**src/rtl/rf_arb_pkg.sv**
```systemverilog
// Shared types for the register-file write-port arbiter: queued write payload,
// starvation FSM states and the hard-wired zero register index.
package rf_arb_pkg;

  localparam int unsigned ADDR_W   = 5;
  localparam int unsigned DATA_W   = 32;
  localparam int unsigned ZERO_REG = 0;

  typedef struct packed {
    logic [ADDR_W-1:0] addr;
    logic [DATA_W-1:0] data;
  } wb_req_t;

  typedef enum logic {
    RUN    = 1'b0,
    BUBBLE = 1'b1
  } arb_state_t;

endpackage

```
**src/rtl/wb_fifo.sv**
```systemverilog
// Synchronous FIFO of pending long-latency writebacks; no bypass, so a pushed
// entry becomes visible at the head one cycle after the push edge.
module wb_fifo
  import rf_arb_pkg::*;
#(
  parameter int unsigned DEPTH = 4
) (
  input  logic    clk,
  input  logic    rst_n,
  input  logic    push,
  input  wb_req_t push_data,
  input  logic    pop,
  output logic    full,
  output logic    empty,
  output wb_req_t head
);

  localparam int unsigned PW = $clog2(DEPTH);
  localparam int unsigned CW = PW + 1;

  wb_req_t       mem_q [DEPTH];
  wb_req_t       mem_d [DEPTH];
  logic [PW-1:0] wr_ptr_q, wr_ptr_d;
  logic [PW-1:0] rd_ptr_q, rd_ptr_d;
  logic [CW-1:0] count_q, count_d;
  logic          do_push;
  logic          do_pop;

  assign full  = (count_q == CW'(DEPTH));
  assign empty = (count_q == CW'(0));
  assign head  = mem_q[rd_ptr_q];

  always_comb begin
    do_push  = push && !full;
    do_pop   = pop && !empty;
    mem_d    = mem_q;
    wr_ptr_d = wr_ptr_q;
    rd_ptr_d = rd_ptr_q;
    count_d  = count_q;
    if (do_push) begin
      mem_d[wr_ptr_q] = push_data;
      wr_ptr_d        = wr_ptr_q + PW'(1);
    end
    if (do_pop) begin
      rd_ptr_d = rd_ptr_q + PW'(1);
    end
    case ({do_push, do_pop})
      2'b10:   count_d = count_q + CW'(1);
      2'b01:   count_d = count_q - CW'(1);
      default: count_d = count_q;
    endcase
  end

  always_ff @(posedge clk) begin
    if (!rst_n) begin
      wr_ptr_q <= '0;
      rd_ptr_q <= '0;
      count_q  <= '0;
    end else begin
      wr_ptr_q <= wr_ptr_d;
      rd_ptr_q <= rd_ptr_d;
      count_q  <= count_d;
    end
  end

  // Payload storage needs no reset; occupancy alone defines validity.
  always_ff @(posedge clk) begin
    mem_q <= mem_d;
  end

endmodule

```
**src/rtl/rf_wb_arbiter.sv**
```systemverilog
// Shares the single register-file write port between the in-order writeback
// (fixed priority) and a queued long-latency requester, with anti-starvation
// bubbles and a per-register pending-write scoreboard for decode.
module rf_wb_arbiter
  import rf_arb_pkg::*;
#(
  parameter int unsigned ADDRESS_WIDTH = ADDR_W,
  parameter int unsigned DATA_WIDTH    = DATA_W,
  parameter int unsigned QDEPTH        = 4,
  parameter int unsigned STARVE_LIMIT  = 8
) (
  input  logic                     clk,
  input  logic                     rst_n,
  input  logic                     a_valid,
  input  logic [ADDRESS_WIDTH-1:0] a_addr,
  input  logic [DATA_WIDTH-1:0]    a_data,
  input  logic                     b_valid,
  output logic                     b_ready,
  input  logic [ADDRESS_WIDTH-1:0] b_addr,
  input  logic [DATA_WIDTH-1:0]    b_data,
  output logic                     we3,
  output logic [ADDRESS_WIDTH-1:0] ad3,
  output logic [DATA_WIDTH-1:0]    wd3,
  output logic                     stall_req,
  input  logic                     sb_set,
  input  logic [ADDRESS_WIDTH-1:0] sb_set_addr,
  input  logic [ADDRESS_WIDTH-1:0] q_rs1,
  input  logic [ADDRESS_WIDTH-1:0] q_rs2,
  input  logic [ADDRESS_WIDTH-1:0] q_rd,
  output logic                     busy_rs1,
  output logic                     busy_rs2,
  output logic                     busy_rd
);

  localparam int unsigned NREG = 1 << ADDRESS_WIDTH;
  localparam int unsigned CW   = $clog2(STARVE_LIMIT) + 1;

  wb_req_t             push_req;
  wb_req_t             head;
  logic                fifo_full;
  logic                fifo_empty;
  logic                push;
  logic                grant_a;
  logic                grant_b;
  logic                starve_inc;
  arb_state_t          state_q, state_d;
  logic [CW-1:0]       cnt_q, cnt_d;
  logic [NREG-1:0]     sb_q, sb_d;
  logic [ADDRESS_WIDTH-1:0] head_addr;

  assign b_ready   = !fifo_full;
  assign push      = b_valid && b_ready && (b_addr != ADDRESS_WIDTH'(ZERO_REG));
  assign push_req  = '{addr: ADDR_W'(b_addr), data: DATA_W'(b_data)};
  assign head_addr = ADDRESS_WIDTH'(head.addr);

  assign grant_a    = a_valid && (a_addr != ADDRESS_WIDTH'(ZERO_REG));
  assign grant_b    = !grant_a && !fifo_empty;
  assign starve_inc = grant_a && !fifo_empty;

  wb_fifo #(
    .DEPTH (QDEPTH)
  ) u_fifo (
    .clk       (clk),
    .rst_n     (rst_n),
    .push      (push),
    .push_data (push_req),
    .pop       (grant_b),
    .full      (fifo_full),
    .empty     (fifo_empty),
    .head      (head)
  );

  // Zero-latency write-port mux; idle port drives zeros.
  always_comb begin
    we3 = 1'b0;
    ad3 = '0;
    wd3 = '0;
    if (grant_a) begin
      we3 = 1'b1;
      ad3 = a_addr;
      wd3 = a_data;
    end else if (grant_b) begin
      we3 = 1'b1;
      ad3 = head_addr;
      wd3 = DATA_WIDTH'(head.data);
    end
  end

  // Starvation FSM: a full run of A grants over a waiting queue buys one bubble.
  always_comb begin
    state_d = state_q;
    cnt_d   = cnt_q;
    case (state_q)
      RUN: begin
        if (starve_inc) begin
          if (cnt_q == CW'(STARVE_LIMIT - 1)) begin
            state_d = BUBBLE;
            cnt_d   = '0;
          end else begin
            cnt_d = cnt_q + CW'(1);
          end
        end else begin
          cnt_d = '0;
        end
      end
      BUBBLE: begin
        state_d = RUN;
        cnt_d   = '0;
      end
      default: begin
        state_d = RUN;
        cnt_d   = '0;
      end
    endcase
  end

  assign stall_req = (state_q == BUBBLE);

  // Scoreboard: a commit clears its bit, a same-cycle issue re-sets it.
  always_comb begin
    sb_d = sb_q;
    if (grant_b) begin
      sb_d[head_addr] = 1'b0;
    end
    if (sb_set) begin
      sb_d[sb_set_addr] = 1'b1;
    end
    sb_d[ZERO_REG] = 1'b0;
  end

  assign busy_rs1 = sb_q[q_rs1];
  assign busy_rs2 = sb_q[q_rs2];
  assign busy_rd  = sb_q[q_rd];

  always_ff @(posedge clk) begin
    if (!rst_n) begin
      state_q <= RUN;
      cnt_q   <= '0;
      sb_q    <= '0;
    end else begin
      state_q <= state_d;
      cnt_q   <= cnt_d;
      sb_q    <= sb_d;
    end
  end

endmodule
```
**config.mk**
```make
export PLATFORM = asap7
export DESIGN_NAME = rf_wb_arbiter
export DESIGN_NICKNAME = d
export VERILOG_FILES = /design/src/rtl/rf_arb_pkg.sv /design/src/rtl/wb_fifo.sv /design/src/rtl/rf_wb_arbiter.sv
export SDC_FILE = /design/constraint.sdc
export NUM_CORES = 1
export LEC_CHECK = 0
export BUFFER_PORTS_ARGS = -buffer_cell BUFx4_ASAP7_75t_R
export CORE_MARGIN = 1
export CORE_UTILIZATION = 50
export CORNER = TC
export DETAILED_ROUTE_END_ITERATION = 12
export HOLD_SLACK_MARGIN = 2.0
export PLACE_DENSITY = 0.82
export SYNTH_ARGS = -nofsm -noshare
export SYNTH_HDL_FRONTEND = slang
export SYNTH_SLANG_ARGS = --single-unit
```
**constraint.sdc**
```tcl
# times in ps, capacitances in fF
create_clock -name clk -period 370 [get_ports clk]
set_clock_uncertainty 20 [all_clocks]
set_input_delay 55.5 -clock clk [delete_from_list [all_inputs] [get_ports clk]]
set_output_delay 55.5 -clock clk [all_outputs]
set_load 3 [all_outputs]
```
# [Word level (Yosys, flattened, before mapping)]
# Index checks and enable logic that the tools add are counted.
# W data, S select, Z words.
[word_totals] register_bits=192 inputBits=99 output_inout_bits=43 word_cells=88
[op_classes] addsub=5 magnitude_cmp=10 n_eq_ne=4 mux=31 n_bitwise=6 n_reduce_logical=17
[op_table] cell="$bwmux W148" n=1
[op_table] cell="$mux W32" n=4
[op_table] cell="$mux W37" n=3
[op_table] cell="$bmux W37 S2" n=1
[op_table] cell="$demux W37 S2" n=1
[op_table] cell="$and A32 B32 Y32" n=1
[op_table] cell="$not A32 Y32" n=1
[op_table] cell="$or A32 B32 Y32" n=1
[op_table] cell="$lt A5 B6 Y1 const B" n=5
[op_table] cell="$bmux W1 S5" n=3
[op_table] cell="$demux W1 S5" n=2
[op_table] cell="$ge A5 B1 Y1 const B" n=2
[op_table] cell="$logic_and A1 B1 Y1" n=10
[op_table] cell="$mux W5" n=2
[op_table] cell="$reduce_bool A5 Y1" n=2
[op_table] cell="$mux W1" n=9
[op_table] cell="$mux W4" n=2
[op_table] cell="$pmux W4 S2" n=1
[op_table] cell="$ge A3 B3 Y1 const B" n=2
[op_table] cell="$not A2 Y3" n=2
[op_table] cell="$pmux W3 S2" n=1
[op_table] cell="$add A2 B1 Y2 const B" n=2
[op_table] cell="$add A4 B1 Y4 const B" n=1
[op_table] cell="$eq A4 B3 Y1 const B" n=1
[op_table] cell="11 further kinds" n=13

# [Logic depth before layout (Yosys ltp)]
# Gate-level depths: netlist of the first run.
[logic_depth] depth_word=13 mapped_depth=8 ltp_nobuf=5

# [By module]
# A second synthesis of the first run with hierarchy kept.
[hier_totals] hier_cells=1245 hier_area_um2=149.868
[modules_own_cells] module="wb_fifo" instances=1 cells_each=817 area_per_inst_um2=104.772 seq_area_each_um2=45.198
[modules_own_cells] module="rf_wb_arbiter" instances=1 cells_each=428 area_per_inst_um2=45.096 seq_area_each_um2=10.498

# [Worst setup path before layout of the first run]
# Ideal clock, no wire load.
[synth_path] path_kind="reg2out" startpoint="register u_fifo.rd_ptr_q[0]" endpoint="output port wd3[30]" t_arrival_ps=257.9 t_required_ps=294.5 path_slack_ps=36.6 path_stages_with_launch=9 n_path_buf=4 cell_sequence="DFFHQNx1 -> BUFx6f -> BUFx12f -> BUFx6f -> BUFx2 -> NAND2x1 -> OA211x2 -> AO21x1 -> AO32x1"
[synth_via] elab_chain_cells=6
[synth_rtl] item="start: declaration" line="wb_fifo.sv:24" source="logic [PW-1:0] rd_ptr_q, rd_ptr_d;"
[synth_rtl] item="start signal: assignment" line="wb_fifo.sv:61" source="rd_ptr_q <= rd_ptr_d;"
[synth_rtl] item="$not A2 Y3 (not written as such)" line="wb_fifo.sv:31" source="assign head = mem_q[rd_ptr_q];"
[synth_rtl] item="$bmux W37 S2" line="wb_fifo.sv:31"
[synth_rtl] item="$mux W37 (not written as such) (2 in a row)" line="wb_fifo.sv:31"
[synth_rtl] item="$mux W32" line="rf_wb_arbiter.sv:82" source="end else if (grant_b) begin"
[synth_rtl] item="$mux W32" line="rf_wb_arbiter.sv:78" source="if (grant_a) begin"
[synth_rtl] item="end: declaration" line="rf_wb_arbiter.sv:23" source="output logic [DATA_WIDTH-1:0] wd3,"
# No other way between the ends. The select of a mux whose other input is x is not followed.

# [Worst setup path in the final report of the first run]
[layout_path] startpoint="register u_fifo.rd_ptr_q[0]" endpoint="output port ad3[0]"
[layout_via] elab_chain_cells=6
[layout_rtl] item="$not A2 Y3 (not written as such)" line="wb_fifo.sv:31"
[layout_rtl] item="$bmux W37 S2" line="wb_fifo.sv:31"
[layout_rtl] item="$mux W37 (not written as such) (2 in a row)" line="wb_fifo.sv:31"
[layout_rtl] item="$mux W5" line="rf_wb_arbiter.sv:82"
[layout_rtl] item="$mux W5" line="rf_wb_arbiter.sv:78"
[layout_rtl] item="end: declaration" line="rf_wb_arbiter.sv:22" source="output logic [ADDRESS_WIDTH-1:0] ad3,"
# No other way between the ends. The select of a mux whose other input is x is not followed.

==> results of run 1 <==
## layout by cell type, fill, tap and decap left out, types with 39 or more instances in the layout
cell      instances
DFFHQNx1        188
AO21x1          184
NOR2x1          149
INVx1           129
BUFx4           114
BUFx2            82
AND4x1           76
NAND2x1          70
OA211x2          70
AO21x2           60
OR4x1            44
OA21x2           39
## worst register-to-register path, delay by kind of cell (launching register included)
| family | cells | stage delay [ps] |
|---|---|---|
| AND/OR/NAND/NOR | 3 | 121 |
| buffers and inverters | 3 | 77 |
| flip-flops | 1 | 74 |
| AO/OA/AOI/OAI | 2 | 64 |
## stage by stage
| step | total power, mW | std cells | setup slack (ps) | util | TNS, ps |
|---|---|---|---|---|---|
| after global placement | 2.08 | 1470 | 22.8 | 0.550 | 0 |
| after CTS | 2.73 | 1594 | -49.7 | 0.602 | -1726 |
| final | 2.77 | 1604 | -51.7 | 0.608 | -1715 |
| after global routing | 2.84 | 1604 | -60.2 | 0.608 | -2132 |
| after detailed placement | 2.09 | 1470 | 19.5 | 0.550 | 0 |
| after floorplan | 1.93 | 1278 | 36.6 | - | 0 |
## power by group
part	leakage, nW	total, mW	internal (mW)	switching (mW)
clock	8.96	0.553	0.298	0.256
combinational	120	1.17	0.609	0.558
sequential	43.6	1.05	0.926	0.120
total	173	2.77	1.83	0.933
## state kept, by name (all words and copies together), names as in the netlist
signal,count
u_fifo.mem_q,148
sb_q,31
cnt_q,4
u_fifo.count_q,3
u_fifo.rd_ptr_q,2
u_fifo.wr_ptr_q,2
stall_req,1
## path summary, 6_finish.rpt
check                                   startpoint                 to  slack, ps  cells after the start
worst max register to register  u_fifo.rd_ptr_q[0]           sb_q[23]          6                      8
worst max-delay path            u_fifo.rd_ptr_q[0]             ad3[0]        -52                      6
worst min register to register   u_fifo.mem_q[108]  u_fifo.mem_q[108]         32                      1
worst min-delay path                    b_data[13]  u_fifo.mem_q[124]          7                      4
## cell type report
| cell class | instances | area [um^2] | share of cell area |
|---|---|---|---|
| multi-input combinational | 846 | 83.5 | 0.453 |
| clock inverter | 10 | 2.19 | 0.0119 |
| sequential | 191 | 55.8 | 0.303 |
| clock buffer | 22 | 4.87 | 0.0264 |
| tap | 128 | 3.73 | 0.0203 |
| inverter | 130 | 5.70 | 0.0309 |
| timing repair buffer | 277 | 28.5 | 0.155 |
## timing repair
item                       CTS  global route
gates resized for setup     47            28
hold endpoints to repair   149             4
cloned                       6             1
setup endpoints to repair   40            40
hold buffers                77             4
setup buffers                9             5
pin swaps                   42            19
## cells by family (layout without fill, tap and decap cells)
family / after synthesis / count (layout) / synth area share
AOI/OAI and AO/OA: 420 / 420 / 0.281
xor gates and xnor gates: 5 / 5 / 0.00518
buffers and inverters: 241 / 439 / 0.103
DFF: 191 / 191 / 0.360
and+or+nand+nor: 421 / 421 / 0.252
## metal layers
layer  global-route usage  up-vias  routed length (um)
M1                      -     4860                   -
M2                  0.260     6736                1320
M3                  0.227      970                1750
M4                 0.0298       80                 478
M5                 0.0274        0                  88
M6                      0        0                   0
M7                      0        -                   0
==> impl_metrics.ini, run 1 <==
[route]
drtIter0Drc = 394
wl_per_cell_um = 2.27
wl_um = 3640
via_count = 12646
ant_nets = 0
drt_first_pass_iters = 4
vias_per_cell = 7.88
route.detailed.drc = 0

[sta]
max_slew.worst_pin.slew_ps = 120
hold_violations = 0
setup_slack_ps = -51.7
fin_hold_ws_ps = 6.93
worst_slew_margin_rel = 0.624
max_freq_mhz = 2370
maxSlewViolCount = 0
rsz0062_at_grt = true
setup_viol = 40
timing.final.crit_share = 1.14
period_needed_ps = 422

[synthesis]
ys_types = 33
synth_area_um2 = 155
ys_seq_area_frac = 0.360
async_reset_ff_frac = 0
synth_area_leaders = DFFHQNx1, AO21x1, NOR2x1, OA211x2, AND4x1
synth_top_cells_by_count = DFFHQNx1, AO21x1, NOR2x1, INVx1, BUFx2
ys_seq_elements = 191
yosysTopAreaCellShare = 0.360
synth_nets = 1377
synth-main-ff-cell = DFFHQNx1
yosysMostFrequentCell = DFFHQNx1
syn_area_per_cell_um2 = 0.121
yosys_warnings = 1
synth_cells = 1278
yosysTopAreaCell = DFFHQNx1

[power_and_ir_drop]
leakagePower_nw = 173
p_per_area_mw_per_mm2 = 15000
peakVddDrop_uv = 4610

[critical_path]
worst-setup-path-type = register to output pin
path_delay_family = compound AO/OA/AOI/OAI gates
crit_path_top_delay_cell = DFFHQNx3
worstPathCellList = BUFx6f, BUFx24, OA211x2, AO21x2, AO22x2, BUFx4f
crit_fanout = 28
cp.arrival_ps = 346
max_stage_delay_ps = 74
endpoint_kind = output pin
cp.required_ps = 295
cp-start-kind = register
crit_buf_inv = 3

[floorplanning]
die_w_um = 19.6
die_y_um = 19.6
num_io_pins = 142
rows = 64
start_util = 0.511
dieArea_um2 = 384
coreArea_um2 = 303

[clock_network]
clock_latency_ps = 89
cts_buffers = 17
htreeDepth = 4
tritoncts = built
cts.sinks = 191
clockBufferDepth = 2
cts.root.buffer_cell = BUFx4
path_clk_slew_ps = 20

[cells_and_area]
finish.net_count = 1562
fillCellCount = 1404
drive_gt1_frac = 0.373
antennaDiodeCount = 0
syn_to_final_growth_pct = 19.0
fin_area_um2 = 184

[placement]
io_buffers = 141
dpl.hpwl_um = 2310
placed_area_um2 = 167
place_congestion = 0.568

[outcome]
status = complete, but fails checks
violations = negative setup slack

[global_route]
overflow = 0
grt_util_all_layers = 0.112
grt_max_degree = 59
grt_pass1_vias = 11484
grt_first_pass_wirelength_um = 5650

[min_path]
hold_path.class = input port to register

[flow_run]
cap_viol_max_count = 0
Note: power is estimated with default switching activity, not from simulation.
==> run 2, diff against run 1 <==
REMOVE_ABC_BUFFERS = 1   (was not set)
==> impl_metrics.ini, run 2 (synthesis gave the netlist of run 1 again) <==
[route]
drtIter0Drc = 354
ant_nets = 0
wl_um = 3650
via_count = 12537
route.detailed.drc = 0
vias_per_cell = 7.83
wl_per_cell_um = 2.28
dr_wl_m4_um = 454
m3_length_um = 1830
wl_m2_um = 1280
drt_first_pass_iters = 4

[critical_path]
worstPathCellList = BUFx6f, BUFx12f, BUFx12f, NOR2x1, AO21x1, AO21x1, AO32x1, BUFx4
r2r_end = sb_q[23]
cp.required_ps = 295
max_stage_delay_ps = 75
r2r_cells = 8
crit_fanout = 11
r2r-start = u_fifo.rd_ptr_q[0]
endpoint_kind = output pin
cp-start-kind = register
rrSetupSlack_ps = 23
worst-setup-path-type = register to output pin
cp.arrival_ps = 350
crit_path_top_delay_cell = DFFHQNx3

[sta]
hold_violations = 0
period_needed_ps = 426
setup_viol = 40
max_freq_mhz = 2350
worst_slew_margin_rel = 0.639
maxSlewViolCount = 0
timing.final.crit_share = 1.15
rsz0062_at_grt = true
setup_slack_ps = -55.5
max_slew.worst_pin.slew_ps = 116

[min_path]
hold_path.startpoint = b_data[23]
holdPathStages = 4
hold_path.class = input port to register
hold_path_end = u_fifo.mem_q[134]

[placement]
place_congestion = 0.597
dpl.hpwl_um = 2300
dp_cells = 1474
io_buffers = 141
dp_slack_ps = 14.4

[clock_network]
cts_buffers = 17
clock_latency_ps = 86
clockBufferDepth = 2
cts.sinks = 191
cts.root.buffer_cell = BUFx4
htreeDepth = 4
tritoncts = built
path_clk_slew_ps = 18

[cells_and_area]
largest_registers = u_fifo.mem_q: 148 flops, sb_q: 31 flops, cnt_q: 4 flops
layout.cells.non_filler = 1602
fillCellCount = 1356
finish.net_count = 1562
drive_gt1_frac = 0.370
antennaDiodeCount = 0
largest_reg_flops = 148
final_common_cell = DFFHQNx1
syn_to_final_growth_pct = 18.4
largest_register = u_fifo.mem_q
most-common-layout-cells = DFFHQNx1, AO21x1, NOR2x1, INVx1, BUFx4

[outcome]
violations = negative setup slack
status = complete, but fails checks

[global_route]
grt_max_degree = 47
overflow = 0
grt_first_pass_wirelength_um = 5660
grt_pass1_vias = 11501
grt_util_all_layers = 0.112

[floorplanning]
start_util = 0.511
coreArea_um2 = 303
dieArea_um2 = 384
num_io_pins = 142
rows = 64
die_y_um = 19.6
die_w_um = 19.6

[power_and_ir_drop]
leakagePower_nw = 174
peakVddDrop_uv = 5610
p_per_area_mw_per_mm2 = 15100

[flow_run]
cap_viol_max_count = 0
run 2: cell count changes in the layout (fill, tap and decap cells not counted), sizes merged:
cell,before,now
CKINVDC,5,0
INV,135,134
BUF,299,303
run 2: worst max path at each step:
stage / startpoint / to / slack (ps) / cells past startpoint
detailed placement: b_addr[4] / u_fifo.wr_ptr_q[1] / 14 / 6
CTS: u_fifo.rd_ptr_q[0] / wd3[20] / -51 / 6
floorplan: u_fifo.rd_ptr_q[0] / ad3[3] / -423 / 3
global placement: b_addr[4] / u_fifo.mem_q[79] / 15 / 7
finish: u_fifo.rd_ptr_q[0] / wd3[22] / -56 / 8
global route: u_fifo.rd_ptr_q[0] / ad3[2] / -66 / 6
run 2: what timing repair did:
item / 4_1_cts / 5_1_grt
hold endpoints to repair: 148 / 8
resized for setup: 51 / 22
pin swaps: 35 / 4
hold buffers: 74 / 5
setup buffers: 5 / 7
setup endpoints to repair: 40 / 40
gates cloned: 5 / 2
run 2: per-stage QoR:
step	hold slack (ps)	utilization	setup TNS, ps	power, mW	cell area, um^2
4_1_cts	2.08	0.597	-1777	2.71	181
6_report	9.76	0.605	-1886	2.77	183
5_1_grt	4.85	0.605	-2317	2.84	183
2_1_floorplan	30.3	-	-55864	1.84	145
3_3_place_gp	31.6	0.551	0	2.08	167
3_5_place_dp	32.3	0.551	0	2.10	167
run 2: cell type report:
cell class	instances	area, um^2	share of cell area
multi-input cells	846	83.3	0.454
flip-flops and latches	191	55.8	0.304
repair buffers	277	29.0	0.158
inverters	130	5.70	0.0311
clock buffers	26	5.55	0.0303
well taps	128	3.73	0.0204
clock inverters	4	0.365	0.00199
run 2: critical path: cells and delay by family, from the launching register on:
family | cells | cell delay [ps]
buffers and inverters | 4 | 96
AO/OA/AOI/OAI | 3 | 74
AND/OR/NAND/NOR | 1 | 12
flip-flops | 1 | 75
run 2: report_power, final:
| group | internal (mW) | switching, mW |
|---|---|---|
| clock network | 0.319 | 0.224 |
| logic | 0.626 | 0.559 |
| registers | 0.927 | 0.118 |
| total | 1.87 | 0.902 |
run 2: layer usage:
layer  share of wire  up-vias  global-route usage
M1                 -     4858                   -
M2              0.35     6621               0.253
M3              0.50      956               0.236
M4              0.12      102              0.0289
M5             0.024        0              0.0237
M6                 0        0                   0
M7                 0        -                   0
==> run 3, diff against run 2 <==
RECOVER_POWER = 25   (was not set)
SKIP_LAST_GASP = 1   (was not set)
==> impl_metrics.ini, run 3 (synthesis gave the netlist of run 1 again) <==
[cells_and_area]
fillCellCount = 1385
syn_to_final_growth_pct = 18.6
largest_registers = u_fifo.mem_q: 148 flops, sb_q: 31 flops, cnt_q: 4 flops
largest_reg_flops = 148
multi_input_area_um2 = 83.4
most-common-layout-cells = DFFHQNx1, AO21x1, NOR2x1, INVx1, BUFx4
fin_area_um2 = 184
drive_gt1_frac = 0.373
layout.cells.non_filler = 1607
seqCellArea_um2 = 55.8
finish.net_count = 1567
antennaDiodeCount = 0
final_common_cell = DFFHQNx1
largest_register = u_fifo.mem_q

[sta]
rsz0062_at_grt = true
hold_violations = 0
worst_slew_margin_rel = 0.635
timing.final.crit_share = 1.18
setup_slack_ps = -65.0
maxSlewViolCount = 0
max_slew.worst_pin.slew_ps = 117
setup_viol = 40
max_freq_mhz = 2300
period_needed_ps = 435

[route]
drt_first_pass_iters = 4
wl_um = 3700
dr_wl_m4_um = 471
via_count = 12750
vias_per_cell = 7.93
route.detailed.drc = 0
wl_per_cell_um = 2.30
ant_nets = 0
drtIter0Drc = 328
m3_length_um = 1860
wl_m2_um = 1290

[floorplanning]
rows = 64
dieArea_um2 = 384
num_io_pins = 142
start_util = 0.511
die_w_um = 19.6
die_y_um = 19.6
coreArea_um2 = 303

[critical_path]
crit_fanout = 8
r2r-start = u_fifo.rd_ptr_q[0]
worstPathCellList = BUFx6f, BUFx12f, BUFx12f, NAND2x1, OA211x2, AO21x1, AO32x1, BUFx6f
cp.arrival_ps = 359
cp.required_ps = 295
r2r_cells = 9
worst-setup-path-type = register to output pin
crit_start = u_fifo.rd_ptr_q[0]
crit_path_top_delay_cell = DFFHQNx3
cp-start-kind = register
max_stage_delay_ps = 78
endpoint_kind = output pin

[outcome]
violations = negative setup slack
status = complete, but fails checks

[power_and_ir_drop]
leakagePower_nw = 174
peakVddDrop_uv = 5480
p_per_area_mw_per_mm2 = 15200
total_power_mw = 2.79

[global_route]
grt_first_pass_wirelength_um = 5630
overflow = 0
grt_pass1_vias = 11457
grt_util_all_layers = 0.111
grt_max_degree = 47

[clock_network]
path_clk_slew_ps = 18
tritoncts = built
clock_latency_ps = 86
clockBufferDepth = 2
cts.root.buffer_cell = BUFx4
htreeDepth = 4
cts_buffers = 17
cts.sinks = 191

[placement]
dpl.hpwl_um = 2300
io_buffers = 141
dp_cells = 1474
placed_area_um2 = 167
place_congestion = 0.597

[flow_run]
cap_viol_max_count = 0

[min_path]
hold_path.class = input port to register
hold_path.startpoint = b_data[6]
holdPathStages = 4
[run 3: worst max-delay path, delay by kind of cell, from the launching register on]
family	cells	cell delay, ps
and+or+nand+nor	1	8
AOI/OAI and AO/OA	3	92
buffers and inverters	4	90
DFF	1	78
[run 3: final timing paths]
kind | end | slack (ps)
max | wd3[31] | -65
min | u_fifo.mem_q[117] | 10
max reg2reg | sb_q[7] | 16
min reg2reg | u_fifo.mem_q[110] | 32
[run 3: per-layer routing]
metal  share of wire  global-route usage
M6                 0                   0
M2              0.35               0.251
M5             0.022              0.0236
M7                 0                   0
M3              0.50               0.235
M4              0.13              0.0285
[run 3: cell type report]
class                           instances  area share
Clock buffer                           26      0.0303
Clock inverter                          4     0.00199
Inverter                              130      0.0310
Multi-Input combinational cell        846       0.454
Sequential cell                       191       0.304
Tap cell                              128      0.0203
Timing Repair Buffer                  282       0.159
[run 3: where the power goes]
| part | total (mW) | leakage, nW | internal, mW | switching [mW] |
|---|---|---|---|---|
| Combinational | 1.20 | 122 | 0.633 | 0.567 |
| Sequential | 1.05 | 43.7 | 0.927 | 0.120 |
| Clock | 0.543 | 8.81 | 0.319 | 0.224 |
| Total | 2.79 | 174 | 1.88 | 0.911 |
[run 3: through the flow]
step	hold slack, ps	util	setup WS (ps)	TNS, ps
detailed placement	32.3	0.551	14.4	0
global route	4.85	0.605	-72.0	-2482
CTS	2.08	0.595	-53.8	-1880
floorplan	30.3	-	-423	-55864
finish	9.65	0.605	-65.0	-2118
global placement	31.6	0.551	15.3	0
[run 3: timing repair]
item                                   CTS  global route
pin swaps                               29             2
hold buffers                            74             5
resized for setup                       22            29
cloned                                   5             6
endpoints found under the hold margin  148             8
setup buffers                            5             8
setup endpoints to repair               40            40
